$ cat src/rtl/fractal_pkg.sv
// Shared types and helpers for the fractal display path: frame geometry,
// frame_writer FSM encoding, write-buffer entry layout and the colour map.
package fractal_pkg;

  localparam int DEF_NUM_COLUMNS = 99;
  localparam int DEF_NUM_ROWS    = 66;
  localparam int FRAME_PIXELS    = DEF_NUM_COLUMNS * DEF_NUM_ROWS;

  typedef enum logic [1:0] {
    S_IDLE,
    S_STREAM,
    S_DRAIN,
    S_DONE
  } fw_state_e;

  typedef struct packed {
    logic [18:0] addr;
    logic [7:0]  colour;
    logic        last;
  } fb_entry_t;

  // RGB332 with red in the low bits; escaping pixels are never pure black.
  function automatic logic [7:0] iter_to_rgb332(input logic [31:0] iter,
                                                input logic [31:0] max_iter);
    logic [7:0] c;
    if (iter >= max_iter) return 8'h00;
    c = {iter[7:6], iter[5:3], iter[2:0]};
    return (c == 8'h00) ? 8'h01 : c;
  endfunction

endpackage

$ cat src/rtl/sync_fifo.sv
// Single-clock FIFO with occupancy count; simultaneous push/pop when full is legal.
module sync_fifo #(
  parameter int WIDTH = 8,
  parameter int DEPTH = 8
) (
  input  logic                       clk_i,
  input  logic                       rst_ni,
  input  logic                       push_i,
  input  logic [WIDTH-1:0]           din_i,
  input  logic                       pop_i,
  output logic [WIDTH-1:0]           dout_o,
  output logic                       empty_o,
  output logic [$clog2(DEPTH):0]     count_o
);
  localparam int AW = $clog2(DEPTH);

  logic [WIDTH-1:0] mem_q [DEPTH];
  logic [AW-1:0]    wptr_q, rptr_q;
  logic [AW:0]      count_q;
  logic             do_pop;

  assign empty_o = (count_q == '0);
  assign do_pop  = pop_i && !empty_o;
  assign dout_o  = mem_q[rptr_q];
  assign count_o = count_q;

  always_ff @(posedge clk_i or negedge rst_ni) begin
    if (!rst_ni) begin
      wptr_q  <= '0;
      rptr_q  <= '0;
      count_q <= '0;
    end else begin
      if (push_i) wptr_q <= wptr_q + AW'(1);
      if (do_pop) rptr_q <= rptr_q + AW'(1);
      case ({push_i, do_pop})
        2'b10:   count_q <= count_q + (AW+1)'(1);
        2'b01:   count_q <= count_q - (AW+1)'(1);
        default: count_q <= count_q;
      endcase
    end
  end

  always_ff @(posedge clk_i) begin
    if (push_i) mem_q[wptr_q] <= din_i;
  end

  a_no_overflow: assert property (@(posedge clk_i) disable iff (!rst_ni)
    !(push_i && (count_q == (AW+1)'(DEPTH)) && !pop_i));

endmodule

$ cat src/rtl/frame_writer.sv
// Pairs solver read tags with returned iteration counts, converts them to
// framebuffer writes through a backpressured buffer, and flags frame completion.
module frame_writer
  import fractal_pkg::*;
#(
  parameter int NUM_SOLVERS = 7,
  parameter int NUM_COLUMNS = 99,
  parameter int NUM_ROWS    = 66,
  parameter int ITER_W      = 16,
  parameter int MAX_ITER    = 1000,
  parameter int FIFO_DEPTH  = 8
) (
  input  logic              clock,
  input  logic              reset,
  input  logic              req_valid,
  input  logic [5:0]        req_solver_id,
  input  logic [18:0]       req_addr,
  input  logic              req_last,
  input  logic [ITER_W-1:0] rd_data,
  output logic              stall,
  output logic              fb_wr_en,
  input  logic              fb_ready,
  output logic [18:0]       fb_wr_addr,
  output logic [7:0]        fb_wr_data,
  output logic              frame_done,
  output logic              busy
);
  localparam int PIXELS = NUM_COLUMNS * NUM_ROWS;
  localparam int CW     = $clog2(FIFO_DEPTH) + 1;

  logic [2:1]    vld_q;
  logic [5:0]    s1_id_q;
  logic [18:0]   s1_addr_q;
  logic          s1_last_q;
  logic [18:0]   s2_pix_q;
  logic          s2_drop_q, s2_last_q;
  logic          stall_q, pend_q;
  fw_state_e     state_q;
  logic [31:0]   pix_full;
  logic [CW-1:0] fifo_cnt;
  logic          fifo_empty, push, pop, drained, push_last, pop_last, drop_last;
  fb_entry_t     push_entry, head;

  // Kept 32 bits wide so out-of-range solver addresses cannot wrap into the frame.
  assign pix_full = 32'(s1_addr_q) * 32'(NUM_SOLVERS) + 32'(s1_id_q);

  always_ff @(posedge clock or negedge reset) begin
    if (!reset) begin
      vld_q     <= '0;
      s1_id_q   <= '0;
      s1_addr_q <= '0;
      s1_last_q <= 1'b0;
      s2_pix_q  <= '0;
      s2_drop_q <= 1'b0;
      s2_last_q <= 1'b0;
      stall_q   <= 1'b0;
    end else begin
      vld_q     <= {vld_q[1], req_valid};
      s1_id_q   <= req_solver_id;
      s1_addr_q <= req_addr;
      s1_last_q <= req_last;
      s2_pix_q  <= pix_full[18:0];
      s2_drop_q <= (pix_full >= 32'(PIXELS));
      s2_last_q <= s1_last_q;
      stall_q   <= (32'(fifo_cnt) + 32'(vld_q[1]) + 32'(vld_q[2])) >= 32'(FIFO_DEPTH - 2);
    end
  end

  assign push       = vld_q[2] && !s2_drop_q;
  assign push_entry = '{addr:   s2_pix_q,
                        colour: iter_to_rgb332(32'(rd_data), 32'(MAX_ITER)),
                        last:   s2_last_q};

  sync_fifo #(.WIDTH($bits(fb_entry_t)), .DEPTH(FIFO_DEPTH)) u_fifo (
    .clk_i   (clock),
    .rst_ni  (reset),
    .push_i  (push),
    .din_i   (push_entry),
    .pop_i   (pop),
    .dout_o  (head),
    .empty_o (fifo_empty),
    .count_o (fifo_cnt)
  );

  assign fb_wr_en   = !fifo_empty;
  assign pop        = fb_wr_en && fb_ready;
  assign fb_wr_addr = fb_wr_en ? head.addr   : '0;
  assign fb_wr_data = fb_wr_en ? head.colour : '0;
  assign stall      = stall_q;

  // "drained" means the buffer is empty once this edge's pop (if any) lands.
  assign drained    = (fifo_cnt == '0) || ((fifo_cnt == CW'(1)) && pop);
  assign push_last  = push && s2_last_q;
  assign pop_last   = pop && head.last;
  assign drop_last  = vld_q[2] && s2_drop_q && s2_last_q;

  always_ff @(posedge clock or negedge reset) begin
    if (!reset) begin
      state_q <= S_IDLE;
      pend_q  <= 1'b0;
    end else begin
      case (state_q)
        S_IDLE:   if (req_valid) state_q <= S_STREAM;
        S_STREAM: begin
          if (push_last) state_q <= S_DRAIN;
          else if (drop_last) begin
            state_q <= drained ? S_DONE : S_DRAIN;
            pend_q  <= !drained;
          end
        end
        S_DRAIN: begin
          if (pop_last || ((pend_q || drop_last) && drained)) begin
            state_q <= S_DONE;
            pend_q  <= 1'b0;
          end else if (drop_last) pend_q <= 1'b1;
        end
        S_DONE: begin
          state_q <= S_IDLE;
          pend_q  <= 1'b0;
        end
        default: state_q <= S_IDLE;
      endcase
    end
  end

  assign frame_done = (state_q == S_DONE);
  assign busy       = (state_q == S_STREAM) || (state_q == S_DRAIN);

endmodule

$ cat config.mk
export PLATFORM = asap7
export DESIGN_NAME = frame_writer
export DESIGN_NICKNAME = d
export VERILOG_FILES = /design/src/rtl/fractal_pkg.sv /design/src/rtl/sync_fifo.sv /design/src/rtl/frame_writer.sv
export SDC_FILE = /design/constraint.sdc
export NUM_CORES = 1
export LEC_CHECK = 0
export BUFFER_PORTS_ARGS = -buffer_cell BUFx2_ASAP7_75t_R
export CAP_MARGIN = 20
export CORE_AREA = 1 1 23.1 23.3
export CORNER = BC
export CTS_BUF_LIST = BUFx16f_ASAP7_75t_R
export CTS_CLUSTER_DIAMETER = 10
export DETAILED_ROUTE_END_ITERATION = 10
export DIE_AREA = 0 0 24.1 24.3
export PLACE_DENSITY = 0.66
export SLEW_MARGIN = 20
export SYNTH_ARGS = -nofsm -noshare
export SYNTH_HDL_FRONTEND = slang
export SYNTH_HIERARCHICAL = 1
export SYNTH_MINIMUM_KEEP_SIZE = 0
export SYNTH_SLANG_ARGS = --single-unit
$ cat constraint.sdc
# times in ps, capacitances in fF
create_clock -name clock -period 920 [get_ports clock]
set_input_delay 0 -clock clock [delete_from_list [all_inputs] [get_ports clock]]
set_output_delay 0 -clock clock [all_outputs]
set_load 0.5 [all_outputs]
## Word level (Yosys, flattened, before mapping)

Memory sizes are Yosys's and may differ from the RTL's.
Index checks and enable logic that the tools add are counted.

| word-level totals | value |
|---|---|
| output and inout port bits | 31 |
| register bits | 63 |
| memory bits (writable) | 224 |
| memories | 1 |
| word-level logic and storage cells | 80 |
| bits of input ports | 46 |

Memory list:

| name | words | width | read ports | clocked after Yosys merged registers in | wr ports | line | source |
|---|---|---|---|---|---|---|---|
| u_fifo.mem_q | 8 | 28 | 1 | 0 | 1 | sync_fifo.sv:17 | `logic [WIDTH-1:0] mem_q [DEPTH];` |

| cells by class | value |
|---|---|
| reductions and logical operators | 23 |
| equality and inequality tests | 12 |
| mux-type cells | 20 |
| add/subtract/negate cells | 7 |
| multiply operators | 1 |
| $lt $le $gt $ge | 3 |

Operators with widths:

| kind | count |
|---|---|
| 8-bit two-way mux | 4 |
| 22-bit by 6-bit adder with 23-bit output | 1 |
| 23-bit by 13-bit >= comparator with 1-bit output (second input constant) | 1 |
| 19-bit by 3-bit multiplier with 22-bit output (second input constant) | 1 |
| 19-bit two-way mux | 1 |
| 16-bit by 10-bit >= comparator with 1-bit output (second input constant) | 1 |
| 1-bit logical AND | 9 |
| 8-bit zero test | 1 |
| 1-bit two-way mux | 8 |
| 2-bit two-way mux | 4 |
| 2-bit inequality test (second input constant) | 4 |
| 2-bit one-hot mux with 4 select lines | 1 |
| 4-bit one-hot mux with 2 select lines | 1 |
| 3-bit by 1-bit adder with 3-bit output (second input constant) | 2 |
| 5-bit by 1-bit adder with 6-bit output | 1 |
| 2-bit == test (second input constant) | 3 |
| 6-bit by 3-bit >= comparator with 1-bit output (second input constant) | 1 |
| 3-bit inequality test (second input constant) | 2 |
| 4-bit by 1-bit adder with 5-bit output | 1 |
| 4-bit by 1-bit adder with 4-bit output (second input constant) | 1 |
| 2-bit by 1-bit == test with 1-bit output (second input constant) | 2 |
| 4-bit by 1-bit == test with 1-bit output (second input constant) | 1 |
| 4-bit zero test | 1 |
| 1-bit logical OR | 4 |
| 8 further kinds | 10 |

## Depth between registers and ports, before layout

Gate-level depths: netlist (run 1).

| logic depth | value |
|---|---|
| depth after elaboration | 9 |
| depth in mapped cells | 16 |
| depth with buffers taken out | 16 |

## By module

The synthesis (run 1) kept the hierarchy.

Modules (own cells, without submodules):

| module | seq. area each (um^2) | cells each | area each (um^2) | instances |
|---|---|---|---|---|
| sync_fifo | 69.109 | 1225 | 159.636 | 1 |
| frame_writer | 20.091 | 391 | 56.731 | 1 |

## Least setup slack after synthesis (run 1)

No wires, ideal clock.

| timing | value |
|---|---|
| path type | register to register |
| start | register s1_addr_q[1] |
| end | register s2_drop_q |
| clock period less this slack | 467.2 ps |
| slack | 452.8 ps |
| arrival | 460.9 ps |
| required time | 913.7 ps |
| setup time | 6.3 ps |
| path buffers | 0 |
| cell stages (with the launch flop) | 17 |
| cell sequence | DFFASRHQNx1 -> INVx1 -> FAx1 -> XNOR2x2 -> XNOR2x2 -> FAx1 -> INVx1 -> FAx1 -> INVx1 -> MAJx2 -> MAJx2 -> XNOR2x2 -> OR5x1 -> AO31x2 -> OA211x2 -> OR5x1 -> OR5x1 |

| on the way | value |
|---|---|
| word-level cells in the longest chain between the ends | 3 |

RTL lines:

| element | line | source |
|---|---|---|
| start: declaration | frame_writer.sv:33 | `logic [18:0] s1_addr_q;` |
| start signal: assignment | frame_writer.sv:60 | `s1_addr_q <= req_addr;` |
| 19-bit by 3-bit multiplier with 22-bit output | frame_writer.sv:45 | `assign pix_full = 32'(s1_addr_q) * 32'(NUM_SOLVERS) + 32'(s1_id_q);` |
| 22-bit by 6-bit adder with 23-bit output | frame_writer.sv:45 |  |
| named net pix_full[6] | frame_writer.sv:39 | `logic [31:0] pix_full;` |
| 23-bit by 13-bit >= comparator with 1-bit output | frame_writer.sv:63 | `s2_drop_q <= (pix_full >= 32'(PIXELS));` |
| end signal: assignment | frame_writer.sv:63 |  |
| end: declaration | frame_writer.sv:36 | `logic s2_drop_q, s2_last_q;` |

The timed path passes the listed nets, and every way through them passes these cells.
A chain may end at the register's enable or synchronous reset.

## Final worst setup path (run 1)

Ends and elaborated chain as after synthesis.

==> out/qor.yml, run 1 <==
outcome: "finished with violations"
violations: "max-slew violations"
min-delay-path-class: "input port to flop"
place_congestion: 0.530
powerDensity_nw_per_um2: 7280
vias_per_cell: 6.95
rows: 82
cts_setup_buffers: 0
detail_route.wl_per_cell_um: 2.02
clock_latency_ps: 58
cts_root_buf: "BUFx16f"
portBuffers: 76
drive_above_1_share: 0.365
max_freq_ghz: 1.99
yosysSeqAreaShare: 0.412
die_width_um: 24.1
finalCritPeriodShare: 0.547
clockBufferDepth: 3
grt_pass1_vias: 13200
synth_cells: 1616
arrival_ps: 552
cts_tree: "built"
grt_pass1_wl_um: 6520
worst_pin_slew_ps: 401
ys.warnings.count: 33
final_core_util: 0.488
maxCapViolCount: 0
setup_viol_count_final: 0
n_antenna_cell: 0
clkSlewWorstSetupHoldPaths_ps: 18
ys_types: 42
rsz0062_at_grt: "no"
cts-htree-levels: 1
hpwlAfterDp_um: 2310
cp_data_required_time_ps: 969
cts_resized: 0
crit_type: "flop to flop"
grt_usage: 0.0839
ant_nets: 0
crit_path_end_kind: "flop"
synth_top_area_cell: "DFFHQNx1"
drv_slew: 64
async_flop_share: 0.220
die_height_um: 24.3
drt_iter0_markers: 300
slew_headroom: -0.252
report.final.hold_viol_count: 0
synth_seq_cells: 287
grt_max_degree: 127
ioPinCount: 77
core_um2: 488
finalNetCount: 1923
p_leak_nw: 152
start_util: 0.444
grt_overflow: 0
critPathLaunchType: "flop"
dieArea_um2: 586
drc: 0
area_growth_pct: 10.1
synthFlopType: "DFFHQNx1"
cts_buffers: 17
setup_tns_ps: 0
synthTopCellsByArea: "DFFHQNx1 30%, DFFASRHQNx1 11%, NOR2x1 8.2%, AO21x1 7.3%, OA211x2 5.2%"
avgSynthCellArea_um2: 0.134
clock_sink_count: 287
fin_skew_ps: 6.38
cp_max_fo: 5
wl_um: 4100
first_pass_iters: 4
synth_area_um2: 216
min_period_ps: 503
synth_top_area_share: 0.302
vias: 14100
postCtsHoldBufs: 185
peakVddDrop_uv: 3240
per-layer routing:
layer,GRT usage,routed length (µm),vias to the layer above
M3,0.187,2140,531
M2,0.193,1650,7807
M7,0,0,-
M1,-,-,5667
M6,0,0,0
M4,0.0121,232,75
M5,0.0129,78,0
metrics by stage:
stage / hold WS (ps) / area [µm²] / power (mW) / worst slack [ps] / cells
final: 5.05 / 238 / 1.73 / 417 / 2025
after floorplan: -16.9 / 219 / 1.27 / 453 / 1677
after detailed placement: 1.11 / 218 / 1.38 / 424 / 1813
after global routing: 5.52 / 238 / 1.78 / 402 / 2025
after CTS: 0.608 / 238 / 1.73 / 418 / 2025
after global placement: 1.02 / 218 / 1.37 / 434 / 1813
Yosys cell counts, types with 3 or more instances:
cell type    instances
DFFHQNx1           224
NOR2x1             202
AO21x1             181
INVx1              154
NAND2x1            106
OA211x2             96
AO21x2              81
DFFASRHQNx1         63
AND2x2              56
BUFx2               54
OA21x2              43
OR3x1               42
OAI21x1             39
AND3x1              37
OR2x2               37
XNOR2x2             30
XOR2x2              28
BUFx3               24
FAx1                24
BUFx12f             13
AND4x1              11
BUFx6f              11
MAJx2                9
OR4x1                9
BUFx4f               5
AO32x1               4
AOI21x1              4
XNOR2x1              4
AOI211x1             3
AOI22x1              3
OAI22x1              3
OR5x1                3
registers in the layout, summed over array words and instances, names as in the netlist, 2 cells and up:
name and flops:
s1_addr_q 19, state_q 2, u_fifo/mem_q 224, s1_id_q 6, u_fifo/count_o 4, u_fifo/wptr_q 3, s2_pix_q 19, u_fifo/rptr_q 3
vld_q 2
power breakdown:
part	switching, mW	internal (mW)	total [mW]
combinational	0.374	0.443	0.816
clock	0.170	0.174	0.344
sequential	0.0425	0.531	0.574
total	0.586	1.15	1.73
worst max-delay path: stages, from the launching register on:
cell and delay [ps]:
DFFASRHQNx1 59, INVx1 26, FAx1 73, XNOR2x2 30, XNOR2x2 29, FAx1 22, INVx1 17, FAx1 25
INVx1 13, MAJx2 22, MAJx2 23, XNOR2x2 21, OR5x1 31, AO31x2 17, OA211x2 21, OR5x1 30
OR5x1 32
layout by cell type (no fill, tap or decap), types with 3 or more instances in the layout:
| cell type | count |
|---|---|
| AND2x2 | 56 |
| AND3x1 | 37 |
| AND4x1 | 4 |
| AND4x2 | 7 |
| AO21x1 | 181 |
| AO21x2 | 81 |
| AO32x1 | 4 |
| AOI211x1 | 3 |
| AOI21x1 | 4 |
| AOI22x1 | 3 |
| BUFx16f | 17 |
| BUFx2 | 261 |
| DFFASRHQNx1 | 63 |
| DFFHQNx1 | 224 |
| FAx1 | 24 |
| INVx1 | 160 |
| MAJx2 | 9 |
| NAND2x1 | 106 |
| NOR2x1 | 202 |
| OA211x2 | 96 |
| OA21x2 | 43 |
| OAI21x1 | 39 |
| OAI22x1 | 3 |
| OR2x2 | 37 |
| OR3x1 | 42 |
| OR4x1 | 9 |
| OR5x1 | 3 |
| TIEHIx1 | 63 |
| XNOR2x1 | 4 |
| XNOR2x2 | 30 |
| XOR2x2 | 28 |
path summary, 6_finish.rpt:
path / startpoint / endpoint / slack, ps / depth (start not counted)
min in group asynchronous: reset / s2_pix_q[11] / 6 / 5
max in group asynchronous: reset / s1_addr_q[18] / 838 / 6
max: s1_addr_q[1] / s2_drop_q / 417 / 16
max reg2reg: s1_addr_q[1] / s2_drop_q / 417 / 16
min reg2reg: s1_last_q / s2_last_q / 33 / 1
min: fb_ready / u_fifo/count_o[3] / 5 / 6
area by class of cell:
type	instances	area, µm²
fill	2365	250
clock inverter	10	1.04
tap	164	4.78
sequential	287	89.2
inverter	156	6.87
multi-input combinational	1064	109
timing repair buffer	264	19.4
tie	63	2.76
clock buffer	17	5.45
cell families after synthesis:
kind of cell,after synthesis,synth area share
compound gates,462,0.220
flops,287,0.412
simple gates,507,0.208
fa+ha+maj,33,0.0281
other cells,2,0.000404
buf+inv,263,0.0855
xor+xnor,62,0.0462
Note: power is estimated with default switching activity, not from simulation.
==> inputs of run 2 (changes only) <==
- clock period: 920 -> 500 ps (I/O delays scaled with it)
==> out/qor.yml, run 2 (synthesis results as in run 1) <==
worst_slack_ps: 26.6
reg_top3: "u_fifo/mem_q (224), s1_addr_q (19), s2_pix_q (19)"
grt_max_degree: 123
pwr-share-comb: 0.462
ant_nets: 0
p_seq_frac: 0.333
finalCritPeriodShare: 0.947
grt_pass1_wl_um: 6530
peakVddDrop_uv: 4450
intPower_mw: 2.09
min_period_ps: 473
wl_um: 4140
max_stage_delay_ps: 79
arrival_ps: 523
clock_latency_ps: 56
final_common_cell: "BUFx2"
crit_path_end_kind: "flop"
drv_slew: 0
hpwlAfterDp_um: 2320
p_leak_nw: 153
rows: 82
die_height_um: 24.3
portBuffers: 76
multi_input_area_um2: 109
cp_max_fo: 5
core_um2: 488
grt.busiest_layer: "M2"
setup_viol_count_final: 0
area_growth_pct: 10.6
critPathLaunchType: "flop"
powerDensity_nw_per_um2: 13300
fin_area_um2: 239
report.final.hold_viol_count: 0
place_area_um2: 219
outcome: "completed"
final_cell_mix: "260 x BUFx2, 224 x DFFHQNx1, 202 x NOR2x1, 181 x AO21x1, 156 x INVx1"
first_pass_iters: 4
drt_iter0_markers: 210
start_util: 0.444
cp_data_required_time_ps: 550
maxCapViolCount: 0
regMostFlops: "u_fifo/mem_q"
grt_usage: 0.0844
clockBufferDepth: 3
cts-htree-levels: 1
fin_skew_ps: 5.60
p_sw_frac: 0.344
detail_route.wl_per_cell_um: 2.03
place_congestion: 0.528
vias: 14100
use_m2: 0.192
cts_tree: "built"
p_sw_mw: 1.09
rsz0062_at_grt: "no"
slew_headroom: 0.293
pwr-share-clk: 0.204
finalNetCount: 1929
grt_use_m4: 0.0134
crit_chain: "INVx1, FAx1, INVx1, FAx1, FAx1, INVx1, MAJx2, MAJx2, XNOR2x2, OR5x1, AO31x2, OA211x2, OR5x1, OR5x1"
max_freq_ghz: 2.11
slowest_stage: "FAx1"
cts_buffers: 17
dieArea_um2: 586
whs_ps: 3.12
seqCellArea_um2: 89.2
grt_util_m3: 0.186
post-place-ws_ps: 31.6
clkSlewWorstSetupHoldPaths_ps: 15
vias_per_cell: 6.95
ioPinCount: 77
crit_type: "flop to flop"
clock_sink_count: 287
min-delay-path-class: "input port to flop"
die_width_um: 24.1
grt_overflow: 0
cts_resized: 0
nFillCells: 2391
grt_pass1_vias: 13100
largest_reg_flops: 224
drive_above_1_share: 0.370
setup_tns_ps: 0
cts_root_buf: "BUFx16f"
drc: 0
worst_pin_slew_ps: 226
n_antenna_cell: 0
[run 2: cell count changes in the layout (fill, tap and decap cells not counted)]
cell / previous run / this run
INVx5: 0 / 1
BUFx3: 1 / 8
BUFx2: 261 / 260
INVx1: 160 / 156
INVx2: 2 / 6
CKINVDCx10: 0 / 1
[run 2: path summary, 6_finish.rpt]
check / cells after the start / slack (ps) / end / from
worst max-delay path: 14 / 27 / s2_drop_q / s1_addr_q[1]
worst min-delay path: 6 / 3 / u_fifo/count_o[3] / fb_ready
worst max register to register: 14 / 27 / s2_drop_q / s1_addr_q[1]
worst min register to register: 1 / 30 / s2_last_q / s1_last_q
max in group asynchronous: 5 / 428 / s1_addr_q[8] / reset
min in group asynchronous: 4 / 4 / s2_pix_q[1] / reset
[run 2: layout make-up]
class / count / area share
Multi-Input combinational cell: 1064 / 0.454
Clock buffer: 17 / 0.0228
Timing Repair Buffer: 270 / 0.0834
Sequential cell: 287 / 0.373
Clock inverter: 12 / 0.00646
Inverter: 156 / 0.0287
Tap cell: 164 / 0.0200
Tie cell: 63 / 0.0115
[run 2: metrics by stage]
step,instances,utilization,power [mW]
floorplan,1677,-,2.33
global placement,1820,0.449,2.52
detailed placement,1820,0.449,2.53
CTS,2033,0.490,3.19
global route,2033,0.490,3.28
finish,2033,0.490,3.18
[run 2: layer usage]
layer	vias to the layer above	wire length (µm)
M6	0	0
M7	-	0
M3	545	2130
M1	5679	-
M5	0	97
M4	83	246
M2	7821	1660
[run 2: power by group through the flow]
stage	clock (mW)	combinational, mW	sequential, mW
2_1_floorplan	0	1.28	1.06
3_3_place_gp	0	1.44	1.09
3_5_place_dp	0	1.44	1.09
4_1_cts	0.658	1.48	1.06
5_1_grt	0.681	1.54	1.06
6_report	0.650	1.47	1.06
[run 2: worst max-delay path, delay by kind of cell, from the launching register on]
family | cells | cell delay, ps
adders and majority gates | 5 | 202
xor gates and xnor gates | 1 | 21
DFF | 1 | 57
and+or+nand+nor | 3 | 94
buffers and inverters | 3 | 54
AOI/OAI and AO/OA | 2 | 38
[run 2: what timing repair did]
action                                 CTS  global route
setup buffers                            0             0
endpoints found under the hold margin  155             0
hold buffers                           184             0
==> inputs of run 3 (changes only) <==
- MAX_ROUTING_LAYER: default -> M5
==> out/qor.yml, run 3 (synthesis results as in run 1) <==
grt_pass1_wl_um: 6540
min-delay-path-class: "input port to flop"
pwr-share-comb: 0.458
finalPower_mw: 3.23
drv_slew: 0
pwr-share-clk: 0.215
final_common_cell: "BUFx2"
worst_pin_slew_ps: 231
area_growth_pct: 11.0
max_freq_ghz: 2.10
cts_root_buf: "BUFx16f"
postCtsHoldBufs: 188
rsz0062_at_grt: "no"
holdPathStages: 5
drive_above_1_share: 0.371
regMostFlops: "u_fifo/mem_q"
p_sw_frac: 0.341
cp_max_fo: 5
peakVddDrop_uv: 4410
cts_buffers: 17
critPathLaunchType: "flop"
core_um2: 488
first_pass_iters: 3
vias_per_cell: 6.85
cts_setup_buffers: 0
report.final.hold_viol_count: 0
clkSlewWorstSetupHoldPaths_ps: 18
final_cell_mix: "264 x BUFx2, 224 x DFFHQNx1, 202 x NOR2x1, 181 x AO21x1, 158 x INVx1"
start_util: 0.444
setup_tns_ps: 0
n_antenna_cell: 0
portBuffers: 76
cp_data_required_time_ps: 550
arrival_ps: 526
reg_top3: "u_fifo/mem_q (224), s1_addr_q (19), s2_pix_q (19)"
grt_pass1_vias: 13100
die_width_um: 24.1
detail_route.wl_per_cell_um: 2.03
finalCritPeriodShare: 0.953
grt_usage: 0.110
fin_area_um2: 240
outcome: "completed"
slew_headroom: 0.279
clock_sink_count: 287
setup_viol_count_final: 0
dieArea_um2: 586
cts_resized: 0
nFillCells: 2321
finalNetCount: 1933
maxCapViolCount: 0
rows: 82
place_area_um2: 219
reg2reg_depth: 17
crit_type: "flop to flop"
min_period_ps: 476
p_leak_nw: 153
drt_iter0_markers: 228
ioPinCount: 77
intPower_mw: 2.13
hpwlAfterDp_um: 2330
cts-htree-levels: 1
ant_nets: 0
clockBufferDepth: 3
clock_latency_ps: 59
place_congestion: 0.563
grt_overflow: 0
wl_um: 4150
p_seq_frac: 0.327
drc: 0
die_height_um: 24.3
vias: 14000
cts_tree: "built"
fin_skew_ps: 6.41
grt_max_degree: 123
powerDensity_nw_per_um2: 13500
largest_reg_flops: 224
crit_path_end_kind: "flop"
p_sw_mw: 1.10
run 3: cell types whose count changed in the layout (fill, tap and decap cells not counted):
| cell | before | now |
|---|---|---|
| INVx2 | 6 | 4 |
| CKINVDCx12 | 0 | 1 |
| BUFx3 | 8 | 9 |
| BUFx16f | 17 | 19 |
| BUFx2 | 260 | 264 |
| INVx8 | 0 | 1 |
| CKINVDCx8 | 2 | 1 |
| INVx1 | 156 | 158 |
| INVx5 | 1 | 0 |
| INVx3 | 2 | 1 |
| BUFx6f | 2 | 1 |
run 3: worst max-delay path: stages, from the launching register on:
cell,delay (ps)
DFFASRHQNx1,57
INVx1,26
FAx1,35
BUFx3,21
XNOR2x2,21
XNOR2x2,29
FAx1,22
INVx1,18
FAx1,26
INVx1,13
MAJx2,22
MAJx2,23
XNOR2x2,21
OR5x1,32
AO31x2,17
OA211x2,21
OR5x1,31
OR5x1,32
run 3: power by group through the flow:
stage / Sequential, mW / Combinational (mW) / Clock, mW
floorplan: 1.06 / 1.28 / 0
global placement: 1.08 / 1.44 / 0
detailed placement: 1.08 / 1.45 / 0
CTS: 1.05 / 1.48 / 0.702
global route: 1.06 / 1.55 / 0.725
finish: 1.06 / 1.48 / 0.695
run 3: layout make-up:
cell class              instances  area (µm²)  area share
clock inverters                11        1.55     0.00644
tie cells                      63        2.76      0.0115
flip-flops and latches        287        89.2       0.372
well taps                     164        4.78      0.0199
multi-input cells            1064         109       0.453
inverters                     156        6.87      0.0286
repair buffers                274        20.2      0.0840
clock buffers                  19        6.09      0.0254
run 3: path summary, 6_finish.rpt:
kind / startpoint / end / slack (ps)
max: s1_addr_q[1] / s2_drop_q / 24
min: rd_data[10] / u_fifo/mem_q[4][2] / 2
max reg2reg: s1_addr_q[1] / s2_drop_q / 24
min reg2reg: s1_last_q / s2_last_q / 30
max in group asynchronous: reset / s1_addr_q[18] / 414
min in group asynchronous: reset / s2_pix_q[17] / 13
run 3: metrics by stage:
| step | setup WS (ps) | instances | utilization | hold WS (ps) |
|---|---|---|---|---|
| after floorplan | 32.8 | 1677 | - | -16.9 |
| after global placement | 36.8 | 1820 | 0.448 | 1.04 |
| final | 23.6 | 2038 | 0.492 | 1.78 |
| after CTS | 24.0 | 2038 | 0.492 | 2.10 |
| after detailed placement | 29.2 | 1820 | 0.448 | 1.11 |
| after global routing | 3.73 | 2038 | 0.492 | 2.94 |
run 3: metal layers:
metal,up-vias,wire length [µm],global-route usage
M5,0,82,0.0139
M6,0,0,-
M7,-,0,-
M4,71,222,0.0120
M1,5687,-,-
M2,7688,1670,0.191
M3,513,2170,0.190
